`config.mk`:
```
export PLATFORM = asap7
export DESIGN_NAME = tile_scene_renderer
export DESIGN_NICKNAME = d
export VERILOG_FILES = /design/src/rtl/tile_scene_renderer.sv
export SDC_FILE = /design/constraint.sdc
export NUM_CORES = 1
export LEC_CHECK = 0
export BUFFER_PORTS_ARGS = -buffer_cell BUFx2_ASAP7_75t_R
export CAP_MARGIN = 20
export CORE_MARGIN = 1.5
export CORE_UTILIZATION = 35
export CORNER = WC
export DETAILED_ROUTE_END_ITERATION = 10
export MAX_ROUTING_LAYER = M5
export PLACE_DENSITY = 0.63
export SLEW_MARGIN = 10
export SYNTH_ARGS = -nofsm -noshare
export SYNTH_HDL_FRONTEND = slang
export SYNTH_SLANG_ARGS = --single-unit
```
`constraint.sdc`:
```
# times in ps, capacitances in fF
create_clock -name pixelclk -period 950 [get_ports pixelclk]
set_clock_uncertainty 10 [all_clocks]
set_input_delay 47.5 -clock pixelclk [delete_from_list [all_inputs] [get_ports pixelclk]]
set_output_delay 47.5 -clock pixelclk [all_outputs]
set_load 0.5 [all_outputs]
```
`src/rtl/tile_scene_renderer.sv`:
```
`default_nettype none
// +----------------------------------------------------------------------+
// | Module : tile_scene_renderer                                         |
// | Brief  : Grid level renderer (walls, goals, boxes, player sprite),   |
// |          2-cycle pixel latency, per-frame goal/coverage tally.       |
// | Rev    : 1.0                                                         |
// +----------------------------------------------------------------------+
module tile_scene_renderer #(
  parameter int TILE    = 20,
  parameter int GRID_W  = 16,
  parameter int GRID_H  = 12,
  parameter int ORG_X   = 160,
  parameter int ORG_Y   = 120,
  parameter int NUM_BOX = 4,
  parameter int SA_W    = 9
) (
  input  logic                 pixelclk,
  input  logic                 reset_n,
  input  logic [11:0]          hcount,
  input  logic [11:0]          vcount,
  input  logic                 i_vsync,
  input  logic [4:0]           man_gx,
  input  logic [4:0]           man_gy,
  input  logic [5*NUM_BOX-1:0] box_gx,
  input  logic [5*NUM_BOX-1:0] box_gy,
  output logic [9:0]           map_addr,
  input  logic [1:0]           map_data,
  output logic [SA_W-1:0]      spr_addr,
  input  logic [23:0]          spr_data,
  output logic [23:0]          dout,
  output logic [7:0]           goals_left,
  output logic                 level_done
);

  localparam int                c_sub_w     = (TILE > 1) ? $clog2(TILE) : 1;
  localparam logic [c_sub_w-1:0] c_tile_last = c_sub_w'(TILE - 1);
  localparam logic [SA_W-1:0]   c_tile_step = SA_W'(TILE);
  localparam logic [11:0]       c_org_x     = 12'(ORG_X);
  localparam logic [11:0]       c_org_y     = 12'(ORG_Y);
  localparam logic [5:0]        c_grid_w    = 6'(GRID_W);
  localparam logic [5:0]        c_grid_h    = 6'(GRID_H);
  localparam logic [1:0]        c_t_wall    = 2'd1;
  localparam logic [1:0]        c_t_goal    = 2'd2;
  localparam logic [23:0]       c_rgb_white = 24'hFFFFFF;
  localparam logic [23:0]       c_rgb_wall  = 24'hFFC125;
  localparam logic [23:0]       c_rgb_boxg  = 24'h00FF00;
  localparam logic [23:0]       c_rgb_box   = 24'hFF0000;
  localparam logic [23:0]       c_rgb_goal  = 24'h0000FF;

  // Sub-tile position of the previous pixel; the current one is derived by stepping it.
  logic [c_sub_w-1:0] r_subx, r_suby;
  logic [5:0]         r_col, r_row;
  logic [SA_W-1:0]    r_soff;
  logic [11:0]        r_vprev;

  logic [c_sub_w-1:0] w_subx, w_suby;
  logic [5:0]         w_col, w_row;
  logic [SA_W-1:0]    w_soff, w_spr;
  logic               w_in_grid, w_samp, w_box_hit, w_man_hit;
  logic [NUM_BOX-1:0] w_box_vec;

  // S0 -> S1 pipeline
  logic [9:0]      r_map_addr;
  logic [SA_W-1:0] r_spr_addr;
  logic            r_vs1, r_in1, r_samp1, r_box1, r_man1;

  // S2 and frame bookkeeping
  logic [23:0] r_dout, w_pix;
  logic [7:0]  r_goal, r_cov, r_goals_left;
  logic        r_level_done, r_vs_prev, r_started;
  logic        w_fall, w_rise, w_goal_tap;

  always_comb begin
    w_subx = r_subx + 1'b1;
    w_col  = r_col;
    if (hcount == c_org_x) begin
      w_subx = '0;
      w_col  = '0;
    end else if (r_subx == c_tile_last) begin
      w_subx = '0;
      if (r_col != c_grid_w) w_col = r_col + 6'd1;
    end
  end

  // Vertical position advances only on the first pixel of a new line.
  always_comb begin
    w_suby = r_suby;
    w_row  = r_row;
    w_soff = r_soff;
    if (vcount == c_org_y) begin
      w_suby = '0;
      w_row  = '0;
      w_soff = '0;
    end else if (vcount != r_vprev) begin
      if (r_suby == c_tile_last) begin
        w_suby = '0;
        w_soff = '0;
        if (r_row != c_grid_h) w_row = r_row + 6'd1;
      end else begin
        w_suby = r_suby + 1'b1;
        w_soff = r_soff + c_tile_step;
      end
    end
  end

  assign w_spr     = w_soff + SA_W'(w_subx);
  assign w_samp    = (w_subx == '0) && (w_suby == '0);
  assign w_in_grid = i_vsync && (hcount >= c_org_x) && (vcount >= c_org_y) &&
                     (w_col < c_grid_w) && (w_row < c_grid_h);

  for (genvar gi = 0; gi < NUM_BOX; gi++) begin : g_box
    assign w_box_vec[gi] = ({1'b0, box_gx[5*gi +: 5]} < c_grid_w) &&
                           ({1'b0, box_gy[5*gi +: 5]} < c_grid_h) &&
                           ({1'b0, box_gx[5*gi +: 5]} == w_col) &&
                           ({1'b0, box_gy[5*gi +: 5]} == w_row);
  end

  assign w_box_hit = |w_box_vec;
  assign w_man_hit = ({1'b0, man_gx} < c_grid_w) && ({1'b0, man_gy} < c_grid_h) &&
                     ({1'b0, man_gx} == w_col) && ({1'b0, man_gy} == w_row);

  always_ff @(posedge pixelclk or negedge reset_n) begin
    if (!reset_n) begin
      r_subx     <= '0;
      r_suby     <= '0;
      r_col      <= '0;
      r_row      <= '0;
      r_soff     <= '0;
      r_vprev    <= '0;
      r_map_addr <= '0;
      r_spr_addr <= '0;
      r_vs1      <= 1'b0;
      r_in1      <= 1'b0;
      r_samp1    <= 1'b0;
      r_box1     <= 1'b0;
      r_man1     <= 1'b0;
    end else begin
      r_vprev <= vcount;
      r_vs1   <= i_vsync;
      r_in1   <= w_in_grid;
      r_samp1 <= w_samp;
      r_box1  <= w_box_hit;
      r_man1  <= w_man_hit;
      if (!i_vsync) begin
        r_subx     <= '0;
        r_suby     <= '0;
        r_col      <= '0;
        r_row      <= '0;
        r_soff     <= '0;
        r_map_addr <= '0;
        r_spr_addr <= '0;
      end else begin
        r_subx     <= w_subx;
        r_suby     <= w_suby;
        r_col      <= w_col;
        r_row      <= w_row;
        r_soff     <= w_soff;
        r_map_addr <= {w_row[4:0], w_col[4:0]};
        r_spr_addr <= w_spr;
      end
    end
  end

  always_comb begin
    w_pix = c_rgb_white;
    if (!r_vs1)                                w_pix = 24'h000000;
    else if (!r_in1)                           w_pix = c_rgb_white;
    else if (map_data == c_t_wall)             w_pix = c_rgb_wall;
    else if (r_box1 && map_data == c_t_goal)   w_pix = c_rgb_boxg;
    else if (r_box1)                           w_pix = c_rgb_box;
    else if (r_man1)                           w_pix = spr_data;
    else if (map_data == c_t_goal)             w_pix = c_rgb_goal;
  end

  assign w_fall     = r_vs_prev & ~i_vsync;
  assign w_rise     = ~r_vs_prev & i_vsync;
  assign w_goal_tap = r_vs1 & r_in1 & r_samp1 & (map_data == c_t_goal);

  // r_vs_prev resets high so a reset in mid-frame is not mistaken for a frame start.
  always_ff @(posedge pixelclk or negedge reset_n) begin
    if (!reset_n) begin
      r_dout       <= '0;
      r_goal       <= '0;
      r_cov        <= '0;
      r_goals_left <= '0;
      r_level_done <= 1'b0;
      r_vs_prev    <= 1'b1;
      r_started    <= 1'b0;
    end else begin
      r_dout    <= w_pix;
      r_vs_prev <= i_vsync;
      if (w_rise) r_started <= 1'b1;
      if (w_fall) begin
        if (r_started) begin
          r_goals_left <= r_goal - r_cov;
          r_level_done <= (r_goal != 8'd0) && (r_cov == r_goal);
        end
        r_goal <= '0;
        r_cov  <= '0;
      end else if (w_goal_tap) begin
        if (r_goal != 8'hFF)          r_goal <= r_goal + 8'd1;
        if (r_box1 && r_cov != 8'hFF) r_cov  <= r_cov + 8'd1;
      end
    end
  end

  assign map_addr   = r_map_addr;
  assign spr_addr   = r_spr_addr;
  assign dout       = r_dout;
  assign goals_left = r_goals_left;
  assign level_done = r_level_done;

endmodule
`default_nettype wire

```
==> summary.txt, run 1 <==
Status -> finished clean
Number of clock sinks -> 108
Clock Pin Slew Worst Setup and Hold Paths -> 53 ps
# DRC -> 0
Fin crit share -> 79.4%
Crit path arrival time -> 819 ps
CP Data Required Time -> 1015 ps
Netlist Area Pre-Place -> 103 um^2
Die Y -> 20.1 um
Setup crit start kind -> register
Synthesis-to-layout area growth -> 23.1%
Max cap viols -> 0
# fillers -> 1428
Inserted Clock Buffers -> 9
Worst-Skew Late Latency -> 103 ps
Final Hold Fails -> 0
Post-CTS sizing -> 0
Total track usage -> 8.85%
Htree depth -> 3
Die area -> 405 um^2
Number of global-route vias before repair -> 6978
Max stage delay on crit path -> 95 ps
Final Net Count -> 1148
Register area share after synthesis -> 39.9%
Gpl congestion -> 0.578
Commonest non-fill, non-tap cell in the layout -> BUFx2
Cell count after synthesis -> 739
Cell family with most CP delay -> simple AND/OR/NAND/NOR gates
Fmax achieved -> 1.33 GHz
Async S/R FF share, synth -> 100%
Setup CP Type -> register to register
DR vias -> 7340
Average cell area after synthesis -> 0.139 um^2
Main synth FF type -> DFFASRHQNx1
Util after Layout -> 44.2%
Setup violations, final -> 0
Leakage -> 1300 nW
Critical-path top delay cell -> DFFASRHQNx1
Core box area -> 286 um^2
Port Buf Inserts -> 154
Global-route wire length before repair -> 3.58 mm
Root buf cell -> BUFx4
Cell Chain, Critical Path -> XNOR2x2 > OR4x2 > NOR3x1 > BUFx2 > OR3x1 > NAND2x1 > AND3x1 > XNOR2x2 > AND5x1 > AND4x1 > BUFx2
DR WL/cell -> 1.94 um
Synth unique cells -> 38
Most frequent cells in the layout -> 221 x BUFx2, 117 x INVx1, 108 x DFFASRHQNx1, 108 x TIEHIx1, 60 x XNOR2x2
PD cells -> 1480 mW/mm^2
Yosys Warn Count -> 1
Via density -> 6.28
Layout cell share with drive strength beyond 1 -> 43.0%
Hold Path Class -> primary input to register
Max VDD drop -> 0.000615 V
Starting Density -> 35.9%
CP max FO -> 9
Final non-filler cell total -> 1169
Pin count of the biggest net entering global routing -> 48
Initial DRC count -> 152
Rows -> 62
CP endpoint kind -> register
I/O pin cnt -> 155
RSZ-0062 raised after global routing -> no
Clk buf depth -> 2
Post-layout minimum cycle time -> 754 ps
Die width -> 20.1 um
Least-Margin Pin Slew -> 237 ps
Post-CTS Setup Repair Bufs -> 0
Hold slack final -> 8.89 ps
CTS tree -> built
Final-report max-slew violation count -> 0
DR pass1 iterations -> 4
Remaining antenna violation count after routing -> 0
Slew margin rel. -> 26.0%
Seq cells post-synth -> 108
Worst R2R Setup Slack -> 196 ps
Final wirelength -> 2.27 mm
Number of cells after detailed placement -> 1090
Diode count -> 0
Buf/Inv on CP -> 2
HPWL Detailed -> 1.75 mm
TNS Setup -> 0 ps
Gr ovfl total -> 0
routing by layer:
metal	wire [um]	track usage, %	share of wire, %
M4	232	2.68	10
M5	78	1.95	3.4
M6	0	-	0
M3	1030	12.7	45
M2	927	16.1	41
M7	0	-	0
metrics by stage:
step                      setup WS, ps  instance area (um^2)  total power (W)
after floorplan                    253                   107         0.000114
after global placement             242                   120         0.000129
after detailed placement           231                   120         0.000129
after CTS                          195                   126         0.000189
after global routing               173                   126         0.000195
final                              196                   126         0.000187
worst min-delay path: cells and delay by family:
kind,cells,cell delay (ps)
AO/OA/AOI/OAI,1,28
AND/OR/NAND/NOR,1,27
buffers and inverters,2,49
registers in the layout (all words and copies together), names as in the netlist, 2 cells and up:
register	cells
r_soff	9
goals_left	8
r_row	2
r_vprev	12
map_addr	9
r_cov	8
r_suby	5
r_goal	8
spr_addr	9
dout	24
r_subx	5
report_power, final:
group          internal, W  total [W]  leakage [nW]  switching (W)
Clock            0.0000177  0.0000570          27.4      0.0000393
Sequential       0.0000771  0.0000807           232     0.00000338
Combinational    0.0000272  0.0000497          1040      0.0000214
kinds of logic (layout without fill, tap and decap cells):
group                      after synthesis  in the layout  synth area share (%)
other                                    1            108                0.0426
xor gates and xnor gates                86             86                  13.5
and+or+nand+nor                        247            247                  22.6
AOI/OAI and AO/OA                      129            129                  14.2
adders and majority gates               13             13                  1.95
buffers and inverters                  155            354                  7.77
DFF                                    108            108                  39.9
cell type report:
class                      instances  area [um^2]  share of cell area [%]
tie                              108         4.72                    3.74
multi-input combinational        475         53.7                    42.5
tap                              124         3.62                    2.86
inverter                         117         5.12                    4.05
clock inverter                     6         1.14                   0.900
clock buffer                       9        0.919                   0.727
sequential                       108         40.9                    32.4
timing repair buffer             222         16.2                    12.8
synthesized netlist by cell type (2+ instances only):
| master | number | share of area (%) |
|---|---|---|
| NOR3x1 | 3 | 0.47 |
| OA211x2 | 8 | 0.91 |
| OA21x2 | 36 | 3.6 |
| MAJx2 | 9 | 1.2 |
| AND4x1 | 16 | 1.6 |
| XNOR2x1 | 4 | 0.68 |
| AO32x1 | 4 | 0.45 |
| AO31x2 | 4 | 0.91 |
| NOR2x1 | 16 | 1.4 |
| FAx1 | 4 | 0.80 |
| DFFASRHQNx1 | 108 | 40 |
| AOI21x1 | 10 | 1.1 |
| OR2x2 | 9 | 0.77 |
| OR4x1 | 27 | 2.7 |
| OR3x1 | 23 | 2.0 |
| INVx1 | 117 | 5.0 |
| OAI22x1 | 2 | 0.28 |
| AND2x2 | 56 | 4.8 |
| NAND2x1 | 28 | 2.4 |
| XOR2x2 | 22 | 3.4 |
| XNOR2x2 | 60 | 9.4 |
| OR5x1 | 7 | 0.80 |
| AND3x1 | 48 | 4.1 |
| AO21x1 | 37 | 3.2 |
| OA31x2 | 3 | 0.64 |
| AOI211x1 | 4 | 0.68 |
| OR4x2 | 3 | 0.34 |
| AND5x1 | 9 | 1.0 |
| BUFx2 | 36 | 2.6 |
| OAI21x1 | 18 | 2.0 |
final timing paths:
check	end	start	cells past startpoint
max	r_man1	r_vprev[5]	11
min	dout[20]	spr_data[20]	4
max reg2reg	r_man1	r_vprev[5]	11
min reg2reg	r_started	r_started	1
max in group asynchronous	r_vprev[8]	reset_n	5
min in group asynchronous	spr_addr[6]	reset_n	4
what timing repair did:
item	in CTS	in global routing
hold buffers	63	1
setup endpoints to repair	0	0
hold endpoints to repair	109	1
No activity file was read; power rests on OpenSTA's default activity.
==> inputs of run 2 (changes only) <==
- PLACE_DENSITY: 0.63 -> 0.65
- clock period: 950 -> 687 ps (I/O delays scaled with it)
==> run 2 against run 1 <==
Against the previous run:
- maximum frequency rose by 15%
- global-route usage rose by 0.35 points
- hold slack got worse by 3.4 ps
- first-iteration DRC count rose by 16%
- final cell count rose by 3.9%
- die area did not move
- non-clock buffer count rose by 45
- worst setup slack got worse by 160 ps
- clock power rose by 41%
- sequential power rose by 38%
- cell area rose by 3.0%
==> summary.txt, run 2 (same netlist as run 1, synthesis figures left out) <==
CP Capture Point -> spr_addr[5]
Setup crit start kind -> register
TNS Setup -> 0 ps
Worst R2R Setup Slack -> 32 ps
Post-placement cell area -> 121 um^2
Global-route wire length before repair -> 3.74 mm
Remaining antenna violation count after routing -> 0
Gpl congestion -> 0.567
Max cap viols -> 0
Post-route cell area -> 130 um^2
Die area -> 405 um^2
CTS tree -> built
DR vias -> 7636
Synthesis-to-layout area growth -> 26.8%
Number of clock sinks -> 108
Post-layout minimum cycle time -> 655 ps
Via density -> 6.28
Most frequent cells in the layout -> 264 x BUFx2, 117 x INVx1, 108 x DFFASRHQNx1, 108 x TIEHIx1, 60 x XNOR2x2
RSZ-0062 raised after global routing -> no
Least-Margin Pin Slew -> 226 ps
Slew margin rel. -> 29.3%
Die width -> 20.1 um
Total track usage -> 9.20%
PD cells -> 2030 mW/mm^2
Diode count -> 0
CP endpoint kind -> register
Setup violations, final -> 0
Hold slack final -> 5.53 ps
Htree depth -> 3
Fin crit share -> 95.3%
Final Hold Fails -> 0
Final-report max-slew violation count -> 0
Core box area -> 286 um^2
Placement Setup Slack -> 41.5 ps
DR pass1 iterations -> 6
Crit path arrival time -> 718 ps
Port Buf Inserts -> 154
Crit path launch -> r_vprev[1]
Hold Path Class -> primary input to async pin
Fmax achieved -> 1.53 GHz
Die Y -> 20.1 um
Reg2reg path depth -> 10
Setup ws final -> 32.5 ps
# fillers -> 1458
Commonest non-fill, non-tap cell in the layout -> BUFx2
Hold_buf cts -> 95
CP Data Required Time -> 750 ps
Initial DRC count -> 176
Starting Density -> 35.9%
Status -> finished clean
HPWL Detailed -> 1.79 mm
Pin count of the biggest net entering global routing -> 61
CP max FO -> 9
Clock Pin Slew Worst Setup and Hold Paths -> 52 ps
# DRC -> 0
Worst-Skew Late Latency -> 101 ps
Flip-flop and latch area -> 40.9 um^2
Inserted Clock Buffers -> 9
I/O pin cnt -> 155
Final wirelength -> 2.38 mm
DR WL/cell -> 1.96 um
Number of global-route vias before repair -> 7290
FF-to-FF End -> spr_addr[5]
Rows -> 62
Largest register FFs -> 24
Setup CP Type -> register to register
Clk buf depth -> 2
Root buf cell -> BUFx4
RR Startpoint -> r_vprev[1]
Leakage -> 1360 nW
Multi-input logic area -> 53.8 um^2
Max VDD drop -> 0.000774 V
Gr ovfl total -> 0
Post-CTS Setup Repair Bufs -> 0
Layout cell share with drive strength beyond 1 -> 45.5%
Final Net Count -> 1193
run 2: stage by stage:
| step | power (W) | instances | util [%] |
|---|---|---|---|
| global route | 0.000275 | 1215 | 45.6 |
| detailed placement | 0.000179 | 1103 | 42.3 |
| global placement | 0.000179 | 1103 | 42.3 |
| CTS | 0.000267 | 1214 | 45.5 |
| finish | 0.000264 | 1215 | 45.6 |
| floorplan | 0.000157 | 846 | - |
run 2: worst min path at each step:
stage	slack (ps)	startpoint	end	cells past startpoint
floorplan	-18	reset_n	r_vs_prev	0
global placement	39	vcount[3]	r_vprev[3]	1
detailed placement	39	vcount[11]	r_vprev[11]	1
CTS	0.2	vcount[4]	r_vprev[4]	4
global route	0.3	vcount[4]	r_vprev[4]	4
finish	6	reset_n	r_vs_prev	5
run 2: power breakdown:
part           switching [W]  leakage [nW]  internal, W
Clock              0.0000550          29.0    0.0000252
Combinational      0.0000314          1100    0.0000400
Sequential        0.00000426           232     0.000107
Total              0.0000906          1360     0.000172
run 2: cell type report:
cell class / instances / share of cell area (%)
Tap cell: 124 / 2.78
Clock inverter: 7 / 1.08
Sequential cell: 108 / 31.5
Inverter: 117 / 3.93
Timing Repair Buffer: 267 / 15.1
Clock buffer: 9 / 0.706
Multi-Input combinational cell: 475 / 41.3
Tie cell: 108 / 3.63
run 2: critical path, cell delays in order, from the launching register on:
cell and delay (ps):
DFFASRHQNx1 95, XNOR2x2 57, OR4x2 89, NOR3x2 44, BUFx2 61, AO32x1 59, AND2x2 39, XOR2x2 47
AO31x2 43, XOR2x2 52, AND2x2 28
run 2: layer usage:
metal,share of wire [%],vias to the layer above,global-route usage [%],wire length (um)
M6,0,0,-,0
M4,10,58,2.30,243
M1,-,3022,-,-
M5,3.3,0,1.87,78
M7,0,-,-,0
M2,40,4112,16.5,945
M3,47,444,13.9,1120
==> inputs of run 3 (changes only) <==
- CELL_PAD_IN_SITES_DETAIL_PLACEMENT: not set -> 0
- CELL_PAD_IN_SITES_GLOBAL_PLACEMENT: not set -> 1
- CORE_MARGIN: 1.5 -> 3
- CORE_UTILIZATION: 35 -> 41
- PLACE_DENSITY: 0.65 -> 0.86
==> run 3 against run 2 <==
Against the previous run:
- core utilization grew 7.2 points
- flip-flop and latch count is the same
- sequential share of layout area grew 0.54 points
- wire length grew 7.1%
- count of clock-buffer cells in the layout grew 2
- global-route usage shrank 0.97 points
- worst setup slack lost 8.1 ps
- hold slack lost 1.7 ps
- non-clock buffer count shrank 17
- via count grew 0.10%
- register-to-register slack lost 8 ps
- first-iteration DRC count grew 4.5%
- largest power group unchanged
- highest routed layer unchanged
==> summary.txt, run 3 (same netlist as run 1, synthesis figures left out) <==
Starting Density -> 42.3%
Synthesis-to-layout area growth -> 24.7%
Setup violations, final -> 0
Final-report max-slew violation count -> 0
Status -> finished clean
Clock Pin Slew Worst Setup and Hold Paths -> 47 ps
PD cells -> 2040 mW/mm^2
I/O pin cnt -> 155
Root buf cell -> BUFx4
Via density -> 6.44
Setup crit start kind -> register
Fin crit share -> 96.5%
Worst-Skew Late Latency -> 99 ps
Clk buf depth -> 2
Initial DRC count -> 184
DR vias -> 7644
WL M3 -> 1.15 mm
Gpl congestion -> 0.583
Total track usage -> 8.23%
Most frequent cells in the layout -> 246 x BUFx2, 117 x INVx1, 108 x DFFASRHQNx1, 108 x TIEHIx1, 60 x XNOR2x2
Hold Path Class -> primary input to register
DR WL/cell -> 2.15 um
CP max FO -> 9
Max cap viols -> 0
Global-route wire length before repair -> 3.93 mm
Pin count of the biggest net entering global routing -> 42
Post-CTS Setup Repair Bufs -> 0
Leakage -> 1340 nW
CTS tree -> built
Post-layout minimum cycle time -> 663 ps
Inserted Clock Buffers -> 9
Commonest non-fill, non-tap cell in the layout -> BUFx2
M2 wire length -> 953 um
Remaining antenna violation count after routing -> 0
Gr ovfl total -> 0
Fmax achieved -> 1.51 GHz
Layout cell share with drive strength beyond 1 -> 44.5%
Number of global-route vias before repair -> 7086
Crit path arrival time -> 725 ps
TNS Setup -> 0 ps
Die Y -> 21.8 um
WL M4 -> 372 um
Diode count -> 0
Number of clock sinks -> 108
DR pass1 iterations -> 3
RSZ-0062 raised after global routing -> no
Htree depth -> 3
Final non-filler cell total -> 1187
CP Data Required Time -> 749 ps
Least-Margin Pin Slew -> 230 ps
Final wirelength -> 2.55 mm
Die width -> 21.8 um
Final Net Count -> 1176
Slew margin rel. -> 28.2%
Max VDD drop -> 0.000838 V
Largest register FFs -> 24
Number of cells after detailed placement -> 1093
Port Buf Inserts -> 154
HPWL Detailed -> 2.03 mm
Setup CP Type -> register to register
# fillers -> 1258
# DRC -> 0
CP endpoint kind -> register
Rows -> 57
Final Hold Fails -> 0
Core box area -> 243 um^2
Die area -> 476 um^2
-- run 3: cell types whose count changed in the layout (fill, tap and decap cells not counted), sizes merged --
cell / change
BUF: -15
CKINVDC: -3
-- run 3: cell type report --
cell class                 instances  area (um^2)  area share, %
clock buffer                      11         1.30           1.01
multi-input combinational        475         53.8           42.0
tap                              114         3.32           2.60
clock inverter                     4        0.394          0.308
tie                              108         4.72           3.69
timing repair buffer             250         18.4           14.4
inverter                         117         5.12           4.00
sequential                       108         40.9           32.0
-- run 3: routing by layer --
layer	up-vias	GRT usage [%]	part of all wire, %
M7	-	-	0
M6	0	-	0
M5	0	1.41	3.0
M4	66	4.04	15
M3	437	11.7	45
M2	4147	13.9	37
M1	2994	-	-
-- run 3: final timing paths --
path,slack [ps],cells past startpoint,endpoint,from
worst max-delay path,24,10,spr_addr[6],r_vprev[10]
worst min-delay path,4,4,dout[17],spr_data[17]
worst max register to register,24,10,spr_addr[6],r_vprev[10]
worst min register to register,72,1,r_started,r_started
max in group asynchronous,506,5,r_col[5],reset_n
min in group asynchronous,11,4,dout[3],reset_n
-- run 3: metrics by stage --
step	cell area [um^2]	worst slack [ps]	utilization, %	power, W	hold slack (ps)
after CTS	127	32.2	52.4	0.000262	0.0406
after floorplan	107	14.9	-	0.000157	-18.5
after global placement	120	48.7	49.6	0.000179	38.6
after global routing	128	14.0	52.7	0.000272	0.474
after detailed placement	120	40.4	49.6	0.000180	38.9
final	128	24.4	52.7	0.000261	3.87
-- run 3: timing repair --
| item | in CTS | in global routing |
|---|---|---|
| endpoints found under the hold margin | 112 | 10 |
| setup endpoints to repair | 0 | 0 |
| hold buffers | 69 | 10 |
-- run 3: power by group --
part           internal, W  switching (W)  leakage (nW)
Combinational    0.0000390      0.0000313          1080
Sequential        0.000107     0.00000410           232
Clock            0.0000301      0.0000485          29.1
Total             0.000176      0.0000839          1340
-- run 3: worst max-delay path, cell delays in order (launching register included) --
cell and delay [ps]:
DFFASRHQNx1 95, XNOR2x2 60, OR4x2 91, NOR3x2 46, BUFx2 62, AO32x1 58, AND2x2 39, AO32x1 44
AO31x2 53, AO32x1 43, OA21x2 32
